<file path="src/rtl/uart_mmio_responder_if.sv">
// Data-memory style bus between the core's load/store port and the UART peripheral.
interface uart_mmio_responder_if;
    logic        chipSelect;
    logic [31:0] readAddress;
    logic        writeEnable;
    logic [31:0] writeData;
    logic [1:0]  DQM;
    logic [31:0] readData;

    modport master (output chipSelect, readAddress, writeEnable, writeData, DQM, input readData);
    modport slave  (input chipSelect, readAddress, writeEnable, writeData, DQM, output readData);
endinterface

</file>
<file path="src/rtl/uart_mmio_responder.sv">
// Memory-mapped 8N1 UART transmitter: store-fed TX FIFO, programmable baud divider,
// combinational status/config readback.
module uart_mmio_responder #(
    parameter int FIFO_DEPTH  = 4,
    parameter int DEFAULT_DIV = 15
) (
    input  logic                        clk,
    input  logic                        rst,
    uart_mmio_responder_if.slave        bus,
    output logic                        txd,
    output logic                        txEmptyIrq
);
    localparam int AW = $clog2(FIFO_DEPTH);

    typedef enum logic [1:0] {IDLE, START, DATA, STOP} state_t;

    state_t        state, state_nxt;
    logic [7:0]    mem [FIFO_DEPTH];
    logic [AW-1:0] wr_ptr, rd_ptr;
    logic [AW:0]   count;
    logic          overflow;
    logic [15:0]   baud_div, div_latched, div_cnt;
    logic [2:0]    bit_cnt;
    logic [7:0]    shift;

    logic          wr, push_req, push, pop, full, empty, bit_end;
    logic [1:0]    reg_sel;
    logic [31:0]   cnt_ext;
    logic          unused_bits;

    assign reg_sel  = bus.readAddress[3:2];
    assign wr       = bus.chipSelect & bus.writeEnable;
    assign push_req = wr & (reg_sel == 2'd0);
    assign full     = (count == (AW+1)'(FIFO_DEPTH));
    assign empty    = (count == '0);
    assign bit_end  = (div_cnt == div_latched);
    // A pop on the same edge frees the slot, so a push into a full FIFO still lands.
    assign push     = push_req & (~full | pop);
    assign cnt_ext  = 32'(count);

    assign txEmptyIrq  = empty & (state == IDLE);
    assign unused_bits = ^{bus.DQM, bus.readAddress[31:4], bus.readAddress[1:0],
                           bus.writeData[31:16], cnt_ext[31:4]};

    always_comb begin
        state_nxt = state;
        pop       = 1'b0;
        txd       = 1'b1;
        case (state)
            IDLE: if (!empty) begin
                pop       = 1'b1;
                state_nxt = START;
            end
            START: begin
                txd = 1'b0;
                if (bit_end) state_nxt = DATA;
            end
            DATA: begin
                txd = shift[0];
                if (bit_end && bit_cnt == 3'd7) state_nxt = STOP;
            end
            STOP: if (bit_end) begin
                // Chain straight into the next frame when data is waiting.
                if (!empty) begin
                    pop       = 1'b1;
                    state_nxt = START;
                end else begin
                    state_nxt = IDLE;
                end
            end
            default: state_nxt = IDLE;
        endcase
    end

    always_ff @(posedge clk) begin
        if (rst) begin
            state       <= IDLE;
            wr_ptr      <= '0;
            rd_ptr      <= '0;
            count       <= '0;
            overflow    <= 1'b0;
            baud_div    <= 16'(DEFAULT_DIV);
            div_latched <= '0;
            div_cnt     <= '0;
            bit_cnt     <= '0;
            shift       <= 8'hFF;
        end else begin
            state <= state_nxt;
            if (push) begin
                mem[wr_ptr] <= bus.writeData[7:0];
                wr_ptr      <= wr_ptr + AW'(1);
            end
            if (pop) rd_ptr <= rd_ptr + AW'(1);
            if (push && !pop)      count <= count + (AW+1)'(1);
            else if (pop && !push) count <= count - (AW+1)'(1);
            if (push_req && full && !pop)                         overflow <= 1'b1;
            else if (wr && reg_sel == 2'd1 && bus.writeData[3])   overflow <= 1'b0;
            if (wr && reg_sel == 2'd2) baud_div <= bus.writeData[15:0];
            if (pop) begin
                shift       <= mem[rd_ptr];
                div_latched <= baud_div;
                div_cnt     <= '0;
                bit_cnt     <= '0;
            end else if (state != IDLE) begin
                if (bit_end) begin
                    div_cnt <= '0;
                    if (state == DATA) begin
                        shift   <= shift >> 1;
                        bit_cnt <= bit_cnt + 3'd1;
                    end
                end else begin
                    div_cnt <= div_cnt + 16'd1;
                end
            end
        end
    end

    always_comb begin
        bus.readData = '0;
        if (bus.chipSelect) begin
            case (reg_sel)
                2'd1:    bus.readData = {24'd0, cnt_ext[3:0], overflow, state != IDLE, empty, full};
                2'd2:    bus.readData = {16'd0, baud_div};
                default: bus.readData = '0;
            endcase
        end
    end
endmodule

</file>
<file path="src/flat_wrapper.sv">
// flat-port wrapper written by rule: the top's interface ports become plain ports
module uart_mmio_responder_flat 
#(
    parameter int FIFO_DEPTH  = 4,
    parameter int DEFAULT_DIV = 15
)
  (clk, rst, txd, txEmptyIrq, bus_chipSelect, bus_readAddress, bus_writeEnable, bus_writeData, bus_DQM, bus_readData);
  uart_mmio_responder_if bus_i ();
  input  logic clk;
  input  logic rst;
  output logic txd;
  output logic txEmptyIrq;
  input wire logic [$bits(bus_i.chipSelect)-1:0] bus_chipSelect;
  input wire logic [$bits(bus_i.readAddress)-1:0] bus_readAddress;
  input wire logic [$bits(bus_i.writeEnable)-1:0] bus_writeEnable;
  input wire logic [$bits(bus_i.writeData)-1:0] bus_writeData;
  input wire logic [$bits(bus_i.DQM)-1:0] bus_DQM;
  output wire logic [$bits(bus_i.readData)-1:0] bus_readData;
  assign bus_i.chipSelect = bus_chipSelect;
  assign bus_i.readAddress = bus_readAddress;
  assign bus_i.writeEnable = bus_writeEnable;
  assign bus_i.writeData = bus_writeData;
  assign bus_i.DQM = bus_DQM;
  assign bus_readData = bus_i.readData;
  uart_mmio_responder #(.FIFO_DEPTH(FIFO_DEPTH), .DEFAULT_DIV(DEFAULT_DIV)) u_core (.clk(clk), .rst(rst), .bus(bus_i), .txd(txd), .txEmptyIrq(txEmptyIrq));
endmodule
</file>
<file path="config.mk">
export PLATFORM = asap7
export DESIGN_NAME = uart_mmio_responder_flat
export DESIGN_NICKNAME = d
export VERILOG_FILES = /design/src/rtl/uart_mmio_responder_if.sv /design/src/rtl/uart_mmio_responder.sv /design/src/flat_wrapper.sv
export SDC_FILE = /design/constraint.sdc
export NUM_CORES = 1
export LEC_CHECK = 0
export BUFFER_PORTS_ARGS = -buffer_cell BUFx2_ASAP7_75t_R
export CORE_MARGIN = 0.5
export CORE_UTILIZATION = 31
export CORNER = BC
export DETAILED_ROUTE_END_ITERATION = 10
export GPL_ROUTABILITY_DRIVEN = 0
export GPL_TIMING_DRIVEN = 0
export MAX_ROUTING_LAYER = M5
export SLEW_MARGIN = 10
export SYNTH_ARGS = -nofsm -noshare
export SYNTH_HDL_FRONTEND = slang
export SYNTH_SLANG_ARGS = --single-unit
</file>
<file path="constraint.sdc">
# times in ps, capacitances in fF
create_clock -name clk -period 320 [get_ports clk]
set_clock_uncertainty 15 [all_clocks]
set_input_delay 48 -clock clk [delete_from_list [all_inputs] [get_ports clk]]
set_output_delay 48 -clock clk [all_outputs]
set_load 5 [all_outputs]
</file>
==> results.md, run 1 <==
- Hold Path Stages: 3
- Leak: 0.0553 uW
- Post-CTS Setup Inserts: 0
- Status: finished clean
- Crit Path Category: primary input to output pin
- # DRC: 0
- Slew headroom: 81.4%
- Reg2reg path depth: 8
- Final Setup Violations: 0
- Ports: 104
- Post-layout min period: 276 ps
- CTS Buf Count: 9
- R2R setup slack: 62 ps
- PortBufs: 38
- CTS resizes: 0
- Area delta synth->final: 13.5%
- Share of layout cells above drive strength 1: 35.6%
- CP endpoint kind: output pin
- Setup TNS: 0 ps
- Syn. warnings: 1
- Initial DRC Count: 149
- HP Class: primary input to flip-flop
- Post-DP HPWL: 1.24 mm
- CTS tree: built
- R2R Path Start: u_core.div_cnt[6]
- Via density per instance: 6.76
- DIE WIDTH: 16.7 um
- CTS Buffer Depth: 2
- CTS root buf: BUFx4
- WL final: 1.68 mm
- Max-slew violation count: 0
- PD cells: 18700 mW/mm^2
- RSZ-0062 raised after global routing: no
- Mapped Area: 76.8 sq um
- Yosys top cell by area: DFFHQNx1
- CTS Sinks: 103
- Worst-Margin Slew: 59.6 ps
- Final nets: 758
- Area of the multi-input gates: 39.1 sq um
- Synth Register Bits: 103
- Max Cap Viol: 0
- First-pass GRT wire length: 2.55 mm
- FF/Latch Area: 30.0 sq um
- Synth area leaders: DFFHQNx1 39%, AO21x1 9.3%, OA211x2 6.2%
- Slowest-stage cell, CP: BUFx2
- Critical path launch point type: primary input
- Core Region: 245 sq um
- Setup WS pre-CTS: 46.6 ps
- Chain of cells forming the critical path: BUFx2 > INVx1 > OR3x1 > BUFx2 > BUFx2 > OAI22x1 > BUFx2
- Largest net degree at the start of global routing: 19
- Die Height: 16.7 um
- Clock transition at path regs: 26 ps
- Post-Synthesis Cells: 608
- TritonRoute pass-1 iters: 4
- Htree depth: 3
- Syn_area_per_cell: 0.126 sq um
- Max Freq: 3.63 GHz
- Critical Path Fanout Max: 10
- Worst IR Drop VDD: 3.97 mV
- WP data arrival: 213 ps
- Post-route setup slack: 44.4 ps
- Fin crit share: 86.1%
- Crit path required time: 257 ps
- Worst Setup EP: bus_readData[6]
- Reg-to-reg critical path endpoint: u_core.mem[2][4]
- Antenna-violating nets left: 0
- Post-synthesis sequential area ratio: 39.1%
- Detailed-route via count: 5472
- Die ar.: 280 sq um
- WL/cell: 2.08 um
- FILL cells: 1181
- Num rows: 58
- Starting Density: 31.3%
- CP Launch Point: bus_readAddress[3]
- Number of global-route vias before repair: 4687
- Cell variety after synth: 33
- Worst skew pair latency: 53 ps
- Most Frequent Cell on Critical Path: BUFx2
- Gr ovfl total: 0
- Top cell type's share of synthesized area: 39.1%
- Ant. Diodes: 0
- Fin. Hold Viols: 0
- Overall Global Routing Usage: 9.48%
- Worst path max stage delay: 37 ps
-- worst min path at each step --
| stage | start | end |
|---|---|---|
| 2_1_floorplan | u_core.shift[0] | u_core.shift[0] |
| 3_3_place_gp | u_core.shift[6] | u_core.shift[6] |
| 3_5_place_dp | u_core.shift[3] | u_core.shift[3] |
| 4_1_cts | bus_writeData[3] | u_core.mem[2][3] |
| 5_1_grt | bus_writeData[4] | u_core.mem[3][4] |
| 6_report | bus_writeData[0] | u_core.mem[3][0] |
-- per-stage QoR --
stage	power, uW	area [sq um]	cells	hold slack [ps]	util, %
floorplan	1230	77.4	623	28.5	-
global placement	1320	83.6	777	29.9	34.1
detailed placement	1320	83.6	777	29.8	34.1
CTS	1630	87.0	807	0.242	35.5
global route	1680	87.2	809	8.41	35.6
finish	1630	87.2	809	9.94	35.6
-- critical path, delay by kind of cell --
kind	cells	cell delay (ps)
buffers and inverters	5	115
AND/OR/NAND/NOR	1	28
AO/OA/AOI/OAI	1	17
-- cell usage after synthesis --
master,n
AOI221x1,3
OR4x1,9
AO221x1,13
AO31x2,1
OR2x4,1
BUFx4f,2
AND4x1,6
OR5x1,2
AND3x1,31
BUFx6f,4
TIELOx1,1
NAND3x1,3
AO22x1,4
BUFx2,43
AO21x1,82
AND2x2,19
OA31x2,1
XOR2x2,21
OAI21x1,11
OA21x2,23
NOR2x2,2
INVx1,74
AOI21x1,1
NAND2x1,36
OR2x2,12
DFFHQNx1,103
NOR2x1,21
AO32x1,1
BUFx3,5
XNOR2x2,2
OR3x1,23
OA211x2,41
OAI22x1,7
-- repair_timing --
item / 4_1_cts / 5_1_grt
hold endpoints to repair: 23 / 2
hold buffers: 14 / 2
endpoints found under the setup margin: 0 / 0
-- per-layer routing --
layer  GRT usage [%]  up-vias  wire, um
M1                 -     2211         -
M2              18.8     2993       782
M3              13.5      221       768
M4              1.84       47       100
M5              1.60        0        30
M6                 -        0         0
M7                 -        -         0
-- power breakdown --
part           switching (uW)  total [uW]  internal, uW
sequential               48.4         656           608
combinational             348         653           305
clock                     189         320           131
total                     586        1630          1040
-- state kept, by name, indices dropped and copies added (netlist names), named ones only --
name,count
u_core.state,2
u_core.count,3
u_core.wr_ptr,2
u_core.mem,32
u_core.rd_ptr,2
u_core.bit_cnt,3
u_core.div_latched,16
u_core.baud_div,16
u_core.shift,8
u_core.overflow,1
u_core.div_cnt,16
-- final cells by class --
| type | instances | area share [%] |
|---|---|---|
| buffer | 54 | 5.03 |
| tie | 16 | 0.803 |
| inverter | 74 | 3.71 |
| clock buffer | 11 | 1.69 |
| clock inverter | 5 | 1.09 |
| sequential | 103 | 34.4 |
| tap | 116 | 3.88 |
| timing repair buffer | 54 | 4.52 |
| multi-input combinational | 376 | 44.8 |
-- logic make-up (layout without fill, tap and decap cells) --
logic type | count (synthesis) | count (layout) | share of synthesized area (%)
flops | 103 | 103 | 39.1
other cells | 1 | 16 | 0.0570
buf+inv | 128 | 198 | 9.93
xor+xnor | 23 | 23 | 4.80
compound gates | 188 | 188 | 26.5
simple gates | 165 | 165 | 19.6
-- layout by cell type, fill, tap and decap left out, types with 5 or more instances in the layout --
cell / instances
NAND2x1: 36
BUFx4: 9
BUFx3: 5
DFFHQNx1: 103
NOR2x1: 21
AND3x1: 31
BUFx2: 97
OR4x1: 9
OR3x1: 23
TIELOx1: 16
OA211x2: 41
OA21x2: 23
OAI22x1: 7
AO221x1: 13
AND2x2: 19
INVx1: 74
OAI21x1: 11
AO21x1: 82
OR2x2: 12
XOR2x2: 21
AND4x1: 6
Power figures use the tool's default switching activity.
==> inputs of run 2 (changes only) <==
- RECOVER_POWER: not set -> 25
==> results.md, run 2 (same netlist as run 1, synthesis figures left out) <==
- Htree depth: 3 (unchanged)
- RSZ-0062 raised after global routing: no
- Status: finished clean
- Final nets: 758 (unchanged)
- WL final: 1.68 mm (+0.18%)
- Worst IR Drop VDD: 3.96 mV (-0.12%)
- Reported net switching power: 585 uW (-0.10%)
- Reg2reg path depth: 8 (unchanged)
- Num rows: 58 (unchanged)
- PD cells: 18700 mW/mm^2 (-0.16%)
- Crit path required time: 257 ps (about the same)
- Flip-flop count of the largest register after layout: 32 (unchanged)
- WP data arrival: 212 ps (about the same)
- Setup WS pre-CTS: 46.6 ps (unchanged)
- DIE WIDTH: 16.7 um (unchanged)
- TritonRoute pass-1 iters: 4 (unchanged)
- Clock group share of total power: 19.7% (about the same)
- CTS Sinks: 103 (unchanged)
- WL/cell: 2.08 um (+0.18%)
- Ports: 104 (unchanged)
- Setup TNS: 0 ps (unchanged)
- R2R setup slack: 63 ps (about the same)
- Initial DRC Count: 150 (+0.67%)
- Starting Density: 31.3% (unchanged)
- M3 routed WL: 771 um (+0.39%)
- Share of layout cells above drive strength 1: 35.6% (unchanged)
- FF/Latch Area: 30.0 sq um (unchanged)
- Core Region: 245 sq um (unchanged)
- Hold Startpoint: bus_writeData[0]
- Leak: 0.0551 uW (-0.36%)
- GRT M4 Usage: 1.84% (unchanged)
- HP Class: primary input to flip-flop
- Int Pwr: 1040 uW (-0.35%)
- Final Setup Violations: 0 (unchanged)
- FILL cells: 1184 (+0.25%)
- Worst-Margin Slew: 59.6 ps (unchanged)
- Sw frac: 36.0% (+0.057 points)
- Post-CTS Setup Inserts: 0 (unchanged)
- Die Height: 16.7 um (unchanged)
- Slew headroom: 81.4% (unchanged)
- Pwr Total: 1620 uW (-0.26%)
- Antenna-violating nets left: 0 (unchanged)
- Critical Path Fanout Max: 10 (unchanged)
- M3 Use GR: 13.5% (unchanged)
- Hold Path Stages: 3 (unchanged)
- Detailed-route via count: 5537 (+1.2%)
- Comb pwr share: 39.9% (-0.2 points)
- Biggest register: u_core.mem
- M2 usage in global routing: 18.8% (unchanged)
- Area delta synth->final: 13.4%
- R2R Path Start: u_core.div_cnt[6]
- Sequential Power Share: 40.3% (about the same)
- M4 WL post-DR: 104 um (+4.0%)
- Max Freq: 3.63 GHz (about the same)
- PortBufs: 38 (unchanged)
- Wl on M2: 778 um (-0.51%)
- Worst skew pair latency: 53 ps (about the same)
- Fin. Hold Viols: 0 (unchanged)
- Number of global-route vias before repair: 4687 (unchanged)
- CTS Buffer Depth: 2 (unchanged)
- Critical path launch point type: primary input
- Clock transition at path regs: 26 ps (about the same)
- First-pass GRT wire length: 2.55 mm (unchanged)
- Largest net degree at the start of global routing: 19 (unchanged)
- GRT Max-Usage Layer: M2
- Post-route setup slack: 44.6 ps (+0.145 ps)
- CP endpoint kind: output pin
- Most frequent cells in the layout: 103 x DFFHQNx1, 99 x BUFx2, 82 x AO21x1
- Post-DP HPWL: 1.24 mm (unchanged)
- Max-slew violation count: 0 (unchanged)
- Post-layout min period: 275 ps (-0.145 ps)
- # DRC: 0 (unchanged)
- Area of the multi-input gates: 39.1 sq um (unchanged)
- CTS root buf: BUFx4
- Gr ovfl total: 0 (unchanged)
- WHS Endpoint: u_core.mem[3][0]
- Via density per instance: 6.84 (+1.2%)
- Fin crit share: 86.1% (about the same)
- CTS tree: built
- Ant. Diodes: 0 (unchanged)
- Reg-to-reg critical path endpoint: u_core.mem[2][4]
- CTS Buf Count: 9 (unchanged)
- Overall Global Routing Usage: 9.48% (unchanged)
- Crit Path Category: primary input to output pin
- Max Cap Viol: 0 (unchanged)
- Commonest non-fill, non-tap cell in the layout: DFFHQNx1
- Die ar.: 280 sq um (unchanged)
## run 2: cell count changes in the layout (fill, tap and decap cells not counted)
cell and change:
BUFx6f -1, BUFx2 +2, BUFx3 -1
## run 2: critical path, cell delays in order
cell and delay, ps:
BUFx2 14, INVx1 10, OR3x1 28, BUFx2 31
BUFx2 37, OAI22x1 17, BUFx2 23
## run 2: layout make-up
type	count	area share [%]
multi-input combinational	376	44.9
sequential	103	34.5
buffer	54	4.94
timing repair buffer	54	4.52
tap	116	3.88
inverter	74	3.72
clock buffer	11	1.69
clock inverter	5	1.09
tie	16	0.803
## run 2: metal layers
metal	vias to the layer above	share of wire, %
M6	0	0
M1	2211	-
M3	237	46
M2	3044	46
M4	45	6.2
M5	0	1.8
M7	-	0
## run 2: power by group through the flow
stage	combinational, uW	clock [uW]	sequential [uW]
floorplan	563	0	669
global placement	647	0	677
detailed placement	648	0	676
CTS	653	322	656
global route	678	336	660
finish	649	320	656
## run 2: how the worst max path moves through the flow
stage / start / to / slack (ps)
after floorplan: u_core.div_cnt[0] / u_core.div_cnt[15] / 81
after detailed placement: bus_readAddress[3] / bus_readData[6] / 47
after global placement: bus_readAddress[3] / bus_readData[6] / 47
after global routing: bus_chipSelect / bus_readData[6] / 39
final: bus_readAddress[3] / bus_readData[6] / 45
after CTS: bus_readAddress[3] / bus_readData[6] / 46
## run 2: stage by stage
stage / instance area (sq um) / std cells / hold slack [ps] / utilization [%]
global route: 87.1 / 809 / 8.41 / 35.5
floorplan: 77.4 / 623 / 28.5 / -
finish: 87.1 / 809 / 9.99 / 35.5
CTS: 87.0 / 807 / 0.242 / 35.5
detailed placement: 83.6 / 777 / 29.8 / 34.1
global placement: 83.6 / 777 / 29.9 / 34.1
## run 2: repair_timing
action / CTS / global route
setup endpoints to repair: 0 / 0
hold buffers: 14 / 2
resized for setup: 0 / 0
hold endpoints to repair: 23 / 2
==> inputs of run 3 (changes only) <==
- BUFFER_PORTS_ARGS: -buffer_cell BUFx2_ASAP7_75t_R -> not set
- CORE_UTILIZATION: 31 -> 55
- DONT_BUFFER_PORTS: not set -> 1
- PLACE_DENSITY: not set -> 0.73
==> results.md, run 3 (same netlist as run 1, synthesis figures left out) <==
- Overall Global Routing Usage: 15.5% (+6.0 points)
- Max Freq: 3.55 GHz (-2.2%)
- Hold Path Stages: 2 (-1)
- CTS Sinks: 103 (unchanged)
- Worst Setup EP: u_core.mem[1][0]
- Hold_buf cts: 32 (+18)
- Flip-flop count of the largest register after layout: 32 (unchanged)
- Slowest-stage cell, CP: DFFHQNx1
- HP Class: primary input to flip-flop
- Area delta synth->final: 11.2%
- Gr ovfl total: 0 (unchanged)
- Leak: 0.0545 uW (-1.0%)
- Wl on M2: 689 um (-11%)
- Fin crit share: 88.0% (+1.9 points)
- Commonest non-fill, non-tap cell in the layout: DFFHQNx1
- Biggest register: u_core.mem
- Post-DP HPWL: 1.14 mm (-8.0%)
- M4 WL post-DR: 152 um (+46%)
- Most frequent cells in the layout: 103 x DFFHQNx1, 82 x BUFx2, 82 x AO21x1
- M3 routed WL: 709 um (-8.0%)
- CTS root buf: BUFx4
- Worst IR Drop VDD: 6.34 mV (+60%)
- Post-CTS Setup Inserts: 0 (unchanged)
- Chain of cells forming the critical path: XOR2x2 > OR4x1 > NOR2x1 > AO31x2 > BUFx2 > BUFx3 > AO21x1 > OA21x2 > BUFx2
- Post-layout min period: 282 ps (+6.14 ps)
- Initial DRC Count: 159 (+6.0%)
- Clock transition at path regs: 24 ps (-2 ps)
- Htree depth: 3 (unchanged)
- RSZ-0062 raised after global routing: no
- Detailed-route via count: 5681 (+2.6%)
- Final core occ: 62.5% (+27 points)
- CP Launch Point: u_core.div_cnt[11]
- CTS resizes: 0 (unchanged)
- Share of layout cells above drive strength 1: 34.0% (-1.7 points)
- CTS Buffer Depth: 2 (unchanged)
- Worst skew pair latency: 53 ps (about the same)
- Starting Density: 56.2% (+25 points)
- Reg-to-reg critical path endpoint: u_core.mem[1][0]
- Die Height: 12.8 um (-23%)
- Max-slew violation count: 0 (unchanged)
- Die ar.: 164 sq um (-41%)
- Crit path required time: 349 ps (+92 ps)
- Worst path max stage delay: 57 ps (+20 ps)
- Antenna-violating nets left: 0 (unchanged)
- WL/cell: 2.07 um (-0.39%)
- DIE WIDTH: 12.8 um (-23%)
- Status: finished clean
- Reg2reg path depth: 9 (+1)
- Slew headroom: 83.2% (+1.8 points)
- Worst-Margin Slew: 53.7 ps (-5.89 ps)
- Setup WS pre-CTS: 66.9 ps (+20.3 ps)
- R2R setup slack: 38 ps (-24 ps)
- Ant. Diodes: 0 (unchanged)
- WP data arrival: 311 ps (+98 ps)
- Final instance area: 85.4 sq um (-1.9%)
- Critical path launch point type: flip-flop
- TritonRoute pass-1 iters: 4 (unchanged)
- Max Cap Viol: 0 (unchanged)
- First-pass GRT wire length: 2.48 mm (-2.9%)
- PD cells: 19100 mW/mm^2 (+2.3%)
- Final nets: 742 (-2.1%)
- Largest net degree at the start of global routing: 19 (unchanged)
- Final Setup Violations: 0 (unchanged)
- Via density per instance: 7.45 (+8.8%)
- Pwr Total: 1630 uW (+0.37%)
- Crit Path Category: flip-flop to flip-flop
- WL final: 1.58 mm (-6.1%)
- FILL cells: 723 (-39%)
- Fin. Hold Viols: 0 (unchanged)
- CTS tree: built
- Most Frequent Cell on Critical Path: BUFx2
- Setup TNS: 0 ps (unchanged)
- Critical Path Fanout Max: 10 (unchanged)
- Ports: 104 (unchanged)
- # DRC: 0 (unchanged)
- CP endpoint kind: flip-flop
- PortBufs: 0 (-100%)
- R2R Path Start: u_core.div_cnt[11]
- CTS Buf Count: 9 (unchanged)
- Post-route setup slack: 38.4 ps (-6.14 ps)
- Num rows: 43 (-26%)
- Number of global-route vias before repair: 4929 (+5.2%)
- Placed cell area: 80.0 sq um (-4.4%)
- Core Region: 137 sq um (-44%)
## run 3: final cells by class
| class | count | area (sq um) | share of cell area (%) |
|---|---|---|---|
| multi-input cells | 376 | 39.0 | 45.7 |
| clock inverters | 4 | 1.09 | 1.28 |
| plain buffers | 54 | 4.34 | 5.09 |
| clock buffers | 12 | 1.71 | 2.00 |
| repair buffers | 38 | 2.77 | 3.24 |
| well taps | 86 | 2.51 | 2.94 |
| tie cells | 16 | 0.700 | 0.819 |
| flip-flops and latches | 103 | 30.0 | 35.2 |
| inverters | 74 | 3.24 | 3.79 |
## run 3: worst max-delay path: cells and delay by family (launching register included)
| kind | cells | cell delay [ps] |
|---|---|---|
| buf+inv | 3 | 66 |
| xor+xnor | 1 | 26 |
| compound gates | 3 | 55 |
| flops | 1 | 57 |
| simple gates | 2 | 51 |
## run 3: worst min-delay path by stage
stage	start	to	slack [ps]
floorplan	u_core.shift[0]	u_core.shift[0]	28
global placement	u_core.mem[0][0]	u_core.mem[0][0]	30
detailed placement	u_core.mem[0][6]	u_core.mem[0][6]	30
CTS	bus_writeData[3]	u_core.baud_div[3]	0.2
global route	bus_writeData[7]	u_core.mem[2][7]	0.8
finish	bus_writeData[7]	u_core.mem[2][7]	4
## run 3: metrics by stage
step,instances,hold slack (ps)
after floorplan,623,28.5
after global placement,709,29.7
after detailed placement,709,29.7
after CTS,757,0.217
after global routing,763,0.789
final,763,4.17
## run 3: metal layers
metal  GRT usage (%)  share of wire, %
M4              2.67               9.6
M3              21.4                45
M6                 -                 0
M7                 -                 0
M5              2.33               2.0
M2              32.1                44
## run 3: power by group
| part | internal (uW) | leakage (uW) | switching, uW | total (uW) |
|---|---|---|---|---|
| combinational | 297 | 0.0362 | 339 | 636 |
| clock | 151 | 0.00184 | 186 | 337 |
| sequential | 608 | 0.0165 | 50.2 | 658 |
| total | 1060 | 0.0545 | 576 | 1630 |
